$ cat src/rtl/vec_packer.sv
`timescale 1ns/1ps
`default_nettype none
// ============================================================================
// Module      : vec_packer
// Description : Packs a stream of DW_DATA-bit elements into NUM_OUT-lane
//               vectors for a downstream reduction tree. A vector closes
//               when in_last is seen or all lanes are filled; unused lanes
//               are zero. A one-entry output register, with pass-through
//               ready, gives one element per cycle when out_ready is high.
// Ports       : clk, rst                   - clock, sync active-high reset
//               in_valid/in_ready          - input element handshake
//               in_data, in_last           - element value, vector close
//               out_valid/out_ready        - output vector handshake
//               out_data                   - lane i at [i*DW_DATA +: DW_DATA]
//               out_count                  - filled lanes (1..NUM_OUT)
//               out_last                   - 1: closed by in_last, 0: full
// Revision    : 1.0 - initial release
// ============================================================================
module vec_packer #(
    parameter int NUM_OUT = 8,
    parameter int DW_DATA = 8
) (
    input  logic                          clk,
    input  logic                          rst,
    input  logic                          in_valid,
    output logic                          in_ready,
    input  logic [DW_DATA-1:0]            in_data,
    input  logic                          in_last,
    output logic                          out_valid,
    input  logic                          out_ready,
    output logic [NUM_OUT*DW_DATA-1:0]    out_data,
    output logic [$clog2(NUM_OUT+1)-1:0]  out_count,
    output logic                          out_last
);

    localparam int              c_CW       = $clog2(NUM_OUT + 1);
    localparam logic [c_CW-1:0] c_CNT_LAST = c_CW'(NUM_OUT - 1);

    localparam logic [0:0] c_ST_IDLE = 1'b0;
    localparam logic [0:0] c_ST_FILL = 1'b1;

    logic [0:0]                 r_state;
    logic [c_CW-1:0]            r_cnt;
    logic [NUM_OUT*DW_DATA-1:0] r_asm;
    logic [NUM_OUT*DW_DATA-1:0] r_out_data;
    logic [c_CW-1:0]            r_out_count;
    logic                       r_out_valid;
    logic                       r_out_last;

    logic                       w_in_fire;
    logic                       w_out_fire;
    logic                       w_closing;
    logic [c_CW-1:0]            w_lane_sel;
    logic [NUM_OUT*DW_DATA-1:0] w_asm_next;

    // Ready depends only on the output register, so there is no
    // combinational path from in_valid back to in_ready.
    assign in_ready   = !r_out_valid || out_ready;
    assign w_in_fire  = in_valid && in_ready;
    assign w_out_fire = r_out_valid && out_ready;
    assign w_closing  = in_last || (r_cnt == c_CNT_LAST);

    // In IDLE the counter is zero, so the element always lands in lane 0.
    assign w_lane_sel = (r_state == c_ST_IDLE) ? '0 : r_cnt;

    // Assembly contents including the element being offered this cycle.
    // Lanes above the write lane are already zero, which provides the
    // padding for short vectors without extra masking.
    always_comb begin
        w_asm_next = r_asm;
        for (int i = 0; i < NUM_OUT; i++) begin
            if (w_lane_sel == c_CW'(i)) begin
                w_asm_next[i*DW_DATA +: DW_DATA] = in_data;
            end
        end
    end

    always_ff @(posedge clk) begin
        if (rst) begin
            r_state     <= c_ST_IDLE;
            r_cnt       <= '0;
            r_asm       <= '0;
            r_out_data  <= '0;
            r_out_count <= '0;
            r_out_valid <= 1'b0;
            r_out_last  <= 1'b0;
        end else begin
            if (w_in_fire) begin
                if (w_closing) begin
                    // Hand the finished vector to the output register and
                    // clear the assembly for the next vector.
                    r_out_data  <= w_asm_next;
                    r_out_count <= r_cnt + c_CW'(1);
                    r_out_last  <= in_last;
                    r_asm       <= '0;
                    r_cnt       <= '0;
                    r_state     <= c_ST_IDLE;
                end else begin
                    r_asm       <= w_asm_next;
                    r_cnt       <= r_cnt + c_CW'(1);
                    r_state     <= c_ST_FILL;
                end
            end

            // A closing accept may coincide with draining the old vector;
            // the new one takes its place with no idle cycle.
            if (w_in_fire && w_closing) begin
                r_out_valid <= 1'b1;
            end else if (w_out_fire) begin
                r_out_valid <= 1'b0;
            end
        end
    end

    assign out_valid = r_out_valid;
    assign out_data  = r_out_data;
    assign out_count = r_out_count;
    assign out_last  = r_out_last;

endmodule
`default_nettype wire

$ cat config.mk
export PLATFORM = ihp-sg13g2
export DESIGN_NAME = vec_packer
export DESIGN_NICKNAME = d
export VERILOG_FILES = /design/src/rtl/vec_packer.sv
export SDC_FILE = /design/constraint.sdc
export NUM_CORES = 1
export LEC_CHECK = 0
export BUFFER_PORTS_ARGS = -buffer_cell sg13g2_buf_1
export CAP_MARGIN = 20
export CORE_MARGIN = 20
export CORE_UTILIZATION = 41
export DETAILED_ROUTE_END_ITERATION = 12
export PLACE_DENSITY_LB_ADDON = 0.08
export SLEW_MARGIN = 20
export SYNTH_ARGS = -nofsm -noshare
export SYNTH_HDL_FRONTEND = slang
export SYNTH_SLANG_ARGS = --single-unit
$ cat constraint.sdc
create_clock -name clk -period 1.3 [get_ports clk]
set_input_delay 0.13 -clock clk [delete_from_list [all_inputs] [get_ports clk]]
set_output_delay 0.13 -clock clk [all_outputs]
set_load 0.05 [all_outputs]
==> metrics.md, run 1 <==
| Metric | Value |
|---|---|
| Total gr overflow | `0` |
| Max-fanout violation count | `1` |
| Buf/Inv on CP | `1` |
| Max cap viols | `0` |
| DRC | `0` |
| Violated checks | `max-fanout violations` |
| Crit Path Category | `flop to flop` |
| Critical Path End Type | `flop` |
| Pint | `9.88 mW` |
| FF+latch count, synth | `139` |
| CP Data Required Time | `1.55 ns` |
| Final net count | `994` |
| Worst VDD drop | `16.1 mV` |
| Simple-Gate Fraction of Synth Area | `21.5%` |
| Floorplan row count | `45` |
| XOR/XNOR Fraction of Synth Area | `0%` |
| Multiplexer share of the synthesized area | `9.30%` |
| Core Area | `29600 um^2` |
| Layout overhead on the synthesized area | `27.6%` |
| TritonCTS clock tree | `done` |
| Avg Synthesized Cell Area | `18.5 um^2` |
| Top FF cell, synth | `dfrbpq_1` |
| Vias in the first global route | `5865` |
| Yosys warnings | `1` |
| DRT antenna net count | `0` |
| Worst path most repeated cell | `nor3_1` |
| Setup violators final | `0` |
| Width of the die | `214 um` |
| Crit-path slowest cell | `dfrbpq_2` |
| CP Launch Type | `flop` |
| Initial Utilization | `42.1%` |
| Pwr dens | `758 nW/um^2` |
| Mapped Cells | `673` |
| Fin. max-slew vios | `0` |
| Global placement routability congestion | `0.521` |
| Status | `finished, violations left` |
| GRT Util Overall | `7.33%` |
| Wire length of the first global-routing pass | `38.5 mm` |
| Synth Cell Area | `12500 um^2` |
| Top post-synthesis cells by area | `dfrbpq_1, nor2_1, mux2_1` |
| Compound-gate portion of the synthesized area | `6.42%` |
| Critical R2R Launch | `r_cnt[0]` |
| Slowest cell delay on critical path | `0.20 ns` |
| Slew margin rel. | `88.4%` |
| Final hold violations | `0` |
| Worst hold margin | `0.0284 ns` |
| Initial DRC Count | `155` |
| Tap Count | `0` |
| Clk_skew | `0.0129 ns` |
| Worst slack at placement | `-0.0548 ns` |
| Skew-Pair Late Insertion Delay | `0.37 ns` |
| N_diodes | `0` |
| Unique cell type count in the Yosys netlist | `32` |
| Layout Utilization | `53.7%` |
| Worst Setup SP | `r_cnt[0]` |
| Sw Ratio | `18.2%` |
| TritonCTS Sinks | `139` |
| DR WL/cell | `24.9 um` |
| Vias per Instance | `5.35` |
| Metal2 Routed Length | `12.8 mm` |
| Top layer in use | `Metal4` |
| Pin count of the biggest net entering global routing | `17` |
| Die Ht | `214 um` |
| Switching power total | `2.20 mW` |
| CP Max Fanout | `8` |
| Min-delay src | `out_ready` |
| Total iterations of the first detailed-routing run | `4` |
| HP Class | `primary input to flop` |
| Critical Path AT | `1.47 ns` |
| Count of input and output buffers | `83` |
| Sequential Power Share | `49.8%` |
| Clock Root Buffer | `buf_8` |
| Fin crit period | `1.22 ns` |
| Die ar. | `46000 um^2` |
| Period utilisation layout | `94.2%` |
| Max Freq | `0.816 GHz` |
| Yosys top cell area share | `54.6%` |
| Worst-path clk slew | `0.02 ns` |
| Post-route insts no fill | `990` |
| Total number of vias | `5301` |
| Largest family of logic cells by synthesized area | `simple AND/OR/NAND/NOR gates` |
| Total CTS buffers | `49` |
| R2R setup slack | `0.08 ns` |
| Yosys top cell by area | `dfrbpq_1` |
| Worst path cell trace | `nand2b_1 > nor3_1 > buf_2 > mux2_1 > nor2_1 > nor3_1` |
| Detailed Place HPWL | `18.5 mm` |
| Worst Max-Slew Pin Slew | `0.290 ns` |
| Layout cell share with drive strength beyond 1 | `14.4%` |
| Comb pwr share | `6.8%` |
| LEAKAGE | `948 nW` |
| Final setup margin | `0.0751 ns` |
| Clock tree buffer depth | `3` |
| Final wirelength | `24.6 mm` |
| Seq/Total Area, Yosys | `54.6%` |
| Metal4 routed WL | `271 um` |
| Initial antenna violation count | `0` |
| IO Count | `84` |
| DR WL Metal3 | `11.6 mm` |
| Top cell family by delay on the critical path | `simple AND/OR/NAND/NOR gates` |
| Clock power frac | `43.3%` |
| H-tree depth | `5` |
| Cell count after placement | `921` |
## cell families after synthesis
kind of cell,Yosys count
buffers and inverters,79
other,1
AND/OR/NAND/NOR,312
multiplexers,64
flip-flops,139
AO/OA/AOI/OAI,78
## flip-flops by register name (all words and copies together) (netlist names)
| signal | cells |
|---|---|
| out_valid | 1 |
| out_count | 4 |
| r_asm | 64 |
| out_data | 64 |
| r_state | 1 |
| out_last | 1 |
| r_cnt | 4 |
## metal layers
metal	global-route usage [%]	vias up
Metal1	-	2887
Metal2	17.3	2370
Metal3	12.5	44
Metal4	0	0
Metal5	0	-
## through the flow
stage / setup TNS (ns) / total power, mW / area, um^2
after floorplan: -1.42 / 6.68 / 13600
after global placement: 0 / 6.88 / 14200
after detailed placement: -1.54 / 6.89 / 14200
after CTS: 0 / 12.2 / 15800
after global routing: -0.0339 / 12.5 / 15900
final: 0 / 12.1 / 15900
## tightest hold or removal path: cells and delay by family
kind / cells / cell delay [ns]
AO/OA/AOI/OAI: 1 / 0.07
buffers and inverters: 1 / 0.05
AND/OR/NAND/NOR: 1 / 0.11
## synthesized netlist by cell type (all sizes together), types with 3 or more instances
cell type  number
buf            77
or2             3
mux2           64
a22oi          50
a21oi           6
nand2b         15
nor4            6
dfrbpq        139
nand2           9
nand4           3
nand3b          9
nor3           69
o21ai          22
and2           10
nor2          184
## what timing repair did
item,4_1_cts,5_1_grt
endpoints found under the setup margin,98,109
gates resized for setup,3,13
hold buffers,1,0
endpoints found under the hold margin,1,0
gates cloned,0,0
pin swaps,2,5
setup buffers,2,6
## area by class of cell
type | count | area, um^2
fill | 1671 | 13700
sequential | 139 | 6810
multi-input combinational | 454 | 4710
timing repair buffer | 196 | 1820
clock buffer | 49 | 1500
tie | 139 | 1010
clock inverter | 11 | 59.9
inverter | 2 | 12.7
## power groups by stage
stage                     Sequential (mW)  Clock [mW]  Combinational [mW]
final                                6.02        5.24               0.824
after global routing                 6.03        5.54               0.909
after CTS                            6.02        5.30               0.826
after detailed placement             6.07           0               0.819
after global placement               6.06           0               0.815
after floorplan                      6.27           0               0.419
## cell usage in the layout (no fill, tap or decap)
cell type / synthesis / routed
nor2_1: 184 / 174
buf_1: 29 / 142
tiehi: 1 / 139
dfrbpq_1: 139 / 136
mux2_1: 64 / 64
nor3_1: 59 / 58
a22oi_1: 50 / 50
buf_8: 11 / 50
buf_2: 24 / 28
o21ai_1: 22 / 22
buf_16: 4 / 16
nand2b_1: 14 / 13
inv_1: 1 / 12
nor3_2: 10 / 11
nor2_2: 0 / 10
nand3b_1: 9 / 9
and2_1: 9 / 8
buf_4: 9 / 8
nand2_1: 7 / 7
nor4_2: 5 / 5
a21oi_1: 5 / 4
or2_2: 3 / 3
nand4_1: 3 / 3
dfrbpq_2: 0 / 3
nand2b_2: 1 / 2
and2_2: 1 / 2
nand2_2: 2 / 2
a21oi_2: 1 / 2
nand3_1: 1 / 1
inv_2: 1 / 1
nor4_1: 1 / 1
and3_1: 1 / 1
or3_1: 1 / 1
and4_1: 1 / 1
dlygate4sd3_1: 0 / 1
## path summary, 6_finish.rpt
check,endpoint,depth (start not counted)
max,out_data[23],6
max reg2reg,out_data[23],6
min,out_valid,3
min reg2reg,r_asm[60],1
Note: power is estimated with default switching activity, not from simulation.
==> run 2: changes to the inputs <==
--- a/config.mk
+++ b/config.mk
@@ -6,7 +6,6 @@
 export NUM_CORES = 1
 export LEC_CHECK = 0
 export BUFFER_PORTS_ARGS = -buffer_cell sg13g2_buf_1
-export CAP_MARGIN = 20
 export CORE_MARGIN = 20
 export CORE_UTILIZATION = 41
 export DETAILED_ROUTE_END_ITERATION = 12
==> constraint.sdc (replaced) <==
create_clock -name clk -period 1.3 [get_ports clk]
set_input_delay 0.13 -clock clk [delete_from_list [all_inputs] [get_ports clk]]
set_output_delay 0.13 -clock clk [all_outputs]
set_load 0.1 [all_outputs]
==> run 2 against run 1 <==
The run still ends with max-fanout violations unresolved; register-to-register slack lost 0.03 ns; global-route usage hardly changed; fmax decreased by 2.4%; combinational power rose by 41%; utilization increased by 2.4 points; sequential cell count did not move; worst hold slack better by 0.021 ns; clock power barely moved; sequential share of layout area shrank 1.8 points; die area unchanged.
==> metrics.md, run 2 (synthesis results as in run 1) <==
| Metric | Value |
|---|---|
| Core Area | `29600 um^2 (unchanged)` |
| Post-route insts no fill | `1006 (+1.6%)` |
| Max cap viols | `0 (unchanged)` |
| Critical Path End Type | `flop` |
| Final wirelength | `25.3 mm (+2.8%)` |
| Status | `finished, violations left` |
| Tap Count | `0 (unchanged)` |
| Worst VDD drop | `9.21 mV (-43%)` |
| Critical R2R Launch | `r_cnt[1]` |
| Violated checks | `max-fanout violations` |
| Metal2 Routed Length | `13.3 mm (+4.1%)` |
| Final Power | `12.4 mW (+2.7%)` |
| HP Class | `primary input to flop` |
| DR WL/cell | `25.1 um (+1.2%)` |
| Reg2Reg Depth | `8 (+2)` |
| Total gr overflow | `0 (unchanged)` |
| Total iterations of the first detailed-routing run | `4 (unchanged)` |
| TritonCTS Sinks | `139 (unchanged)` |
| Total CTS buffers | `49 (unchanged)` |
| Count of input and output buffers | `83 (unchanged)` |
| Fin crit period | `1.26 ns (+0.0303 ns)` |
| Layout overhead on the synthesized area | `33.4%` |
| Die Ht | `214 um (unchanged)` |
| GRT Util Overall | `7.37% (+0.036 points)` |
| IO Count | `84 (unchanged)` |
| DRC | `0 (unchanged)` |
| Floorplan row count | `45 (unchanged)` |
| Crit-path slowest cell | `dfrbpq_1` |
| Min-delay src | `out_ready` |
| Slowest cell delay on critical path | `0.18 ns (-0.02 ns)` |
| Final hold violations | `0 (unchanged)` |
| DRT antenna net count | `0 (unchanged)` |
| Setup TNS | `0 ns (unchanged)` |
| Clk_skew | `0.00622 ns (-0.00671 ns)` |
| Width of the die | `214 um (unchanged)` |
| Max Freq | `0.797 GHz (-2.4%)` |
| CP Max Fanout | `8 (unchanged)` |
| Clock tree buffer depth | `3 (unchanged)` |
| Period utilisation layout | `96.6% (+2.3 points)` |
| Slew margin rel. | `82.4% (-6.0 points)` |
| DR WL Metal3 | `11.7 mm (+1.6%)` |
| Die ar. | `46000 um^2 (unchanged)` |
| Max-fanout violation count | `1 (unchanged)` |
| Initial DRC Count | `165 (+6.5%)` |
| Worst-path clk slew | `0.03 ns (about the same)` |
| Layout Utilization | `56.2% (+2.4 points)` |
| Top layer in use | `Metal4` |
| Initial antenna violation count | `0 (unchanged)` |
| Detailed Place HPWL | `18.6 mm (+0.52%)` |
| RSZ-0062 raised after global routing | `true` |
| Setup violators final | `0 (unchanged)` |
| Post-route design area | `16600 um^2 (+4.5%)` |
| Skew-Pair Late Insertion Delay | `0.37 ns (about the same)` |
| Global placement routability congestion | `0.520 (-0.15%)` |
| Vias per Instance | `5.33 (-0.37%)` |
| Worst path cell trace | `buf_2 > nand2b_1 > buf_1 > nor2_1 > buf_4 > mux2_1 > nor2_1 > nor3_2` |
| Worst slack at placement | `-0.0415 ns (+0.0133 ns)` |
| Top cell family by delay on the critical path | `buffers and inverters` |
| Worst path most repeated cell | `nor2_1` |
| Initial Utilization | `42.1% (unchanged)` |
| FF-to-FF End | `out_data[48]` |
| Commonest non-fill, non-tap cells in the layout | `buf_1, tiehi, nor2_1` |
| N_diodes | `0 (unchanged)` |
| Filler cells | `1600 (-4.2%)` |
| WHS Path Cells | `3 (unchanged)` |
| Most common library cell in the layout ignoring fill and taps | `buf_1` |
| Final net count | `1010 (+1.6%)` |
| Total number of vias | `5367 (+1.2%)` |
| CP Launch Type | `flop` |
| Pwr dens | `745 nW/um^2 (-1.8%)` |
| Worst Max-Slew Pin Slew | `0.440 ns (+0.150 ns)` |
| Clock Root Buffer | `buf_8` |
| Final setup margin | `0.0448 ns (-0.0303 ns)` |
| Placed inst area | `14300 um^2 (+0.54%)` |
| H-tree depth | `5 (unchanged)` |
| Pin count of the biggest net entering global routing | `17 (unchanged)` |
| Crit Path Category | `flop to flop` |
| Metal4 routed WL | `252 um (-7.0%)` |
| LEAKAGE | `925 nW (-2.4%)` |
| Vias in the first global route | `5828 (-0.63%)` |
| R2R setup slack | `0.04 ns (-0.03 ns)` |
| Hold worst-path end | `out_valid` |
| Critical Path AT | `1.51 ns (+0.04 ns)` |
| Cell count after placement | `927 (+0.65%)` |
| Fin. max-slew vios | `0 (unchanged)` |
| Buf/Inv on CP | `3 (+2)` |
| CP Data Required Time | `1.55 ns (about the same)` |
| TritonCTS clock tree | `done` |
| Layout cell share with drive strength beyond 1 | `21.2% (+6.7 points)` |
| Worst hold margin | `0.0493 ns (+0.0209 ns)` |
| Wire length of the first global-routing pass | `38.6 mm (+0.22%)` |
-- run 2: changes by cell type in the layout (fill, tap and decap cells not counted), sizes merged --
cell,previous run,this run
buf,244,260
-- run 2: report_power, final --
part / internal [mW] / switching, mW / total (mW)
logic: 0.313 / 0.845 / 1.16
clock network: 3.67 / 1.55 / 5.23
registers: 5.97 / 0.0470 / 6.02
-- run 2: layout make-up --
type                            instances  area [um^2]  area share (%)
Timing Repair Buffer                  212         2300            13.8
Inverter                                2         12.7          0.0763
Multi-Input combinational cell        454         4950            29.7
Tie cell                              139         1010            6.06
Sequential cell                       139         6820            40.9
Clock inverter                         11         59.9           0.360
Clock buffer                           49         1500            9.04
-- run 2: layer usage --
metal,vias to the layer above,global-route usage (%)
Metal2,2398,17.4
Metal4,0,0
Metal1,2917,-
Metal5,-,0
Metal3,52,12.6
-- run 2: tightest hold or removal path, stage by stage --
cell      delay, ns
buf_1          0.05
nand2b_1       0.13
a21oi_1        0.08
-- run 2: repair_timing --
| item | CTS | global route |
|---|---|---|
| endpoints found under the hold margin | 1 | 0 |
| resized for setup | 0 | 108 |
| setup buffers | 1 | 17 |
| hold buffers | 1 | 0 |
| setup endpoints to repair | 53 | 131 |
| pin swaps | 2 | 13 |
-- run 2: how the worst max path moves through the flow --
| stage | start | endpoint | slack (ns) | cells past startpoint |
|---|---|---|---|---|
| global route | r_cnt[1] | out_data[52] | -0.05 | 8 |
| finish | r_cnt[1] | out_data[48] | 0.04 | 8 |
| CTS | r_cnt[2] | out_data[1] | 0.002 | 9 |
| global placement | out_ready | r_asm[2] | 0.03 | 7 |
| detailed placement | r_cnt[2] | out_data[39] | -0.04 | 8 |
| floorplan | out_valid | out_data[53] | -0.42 | 9 |
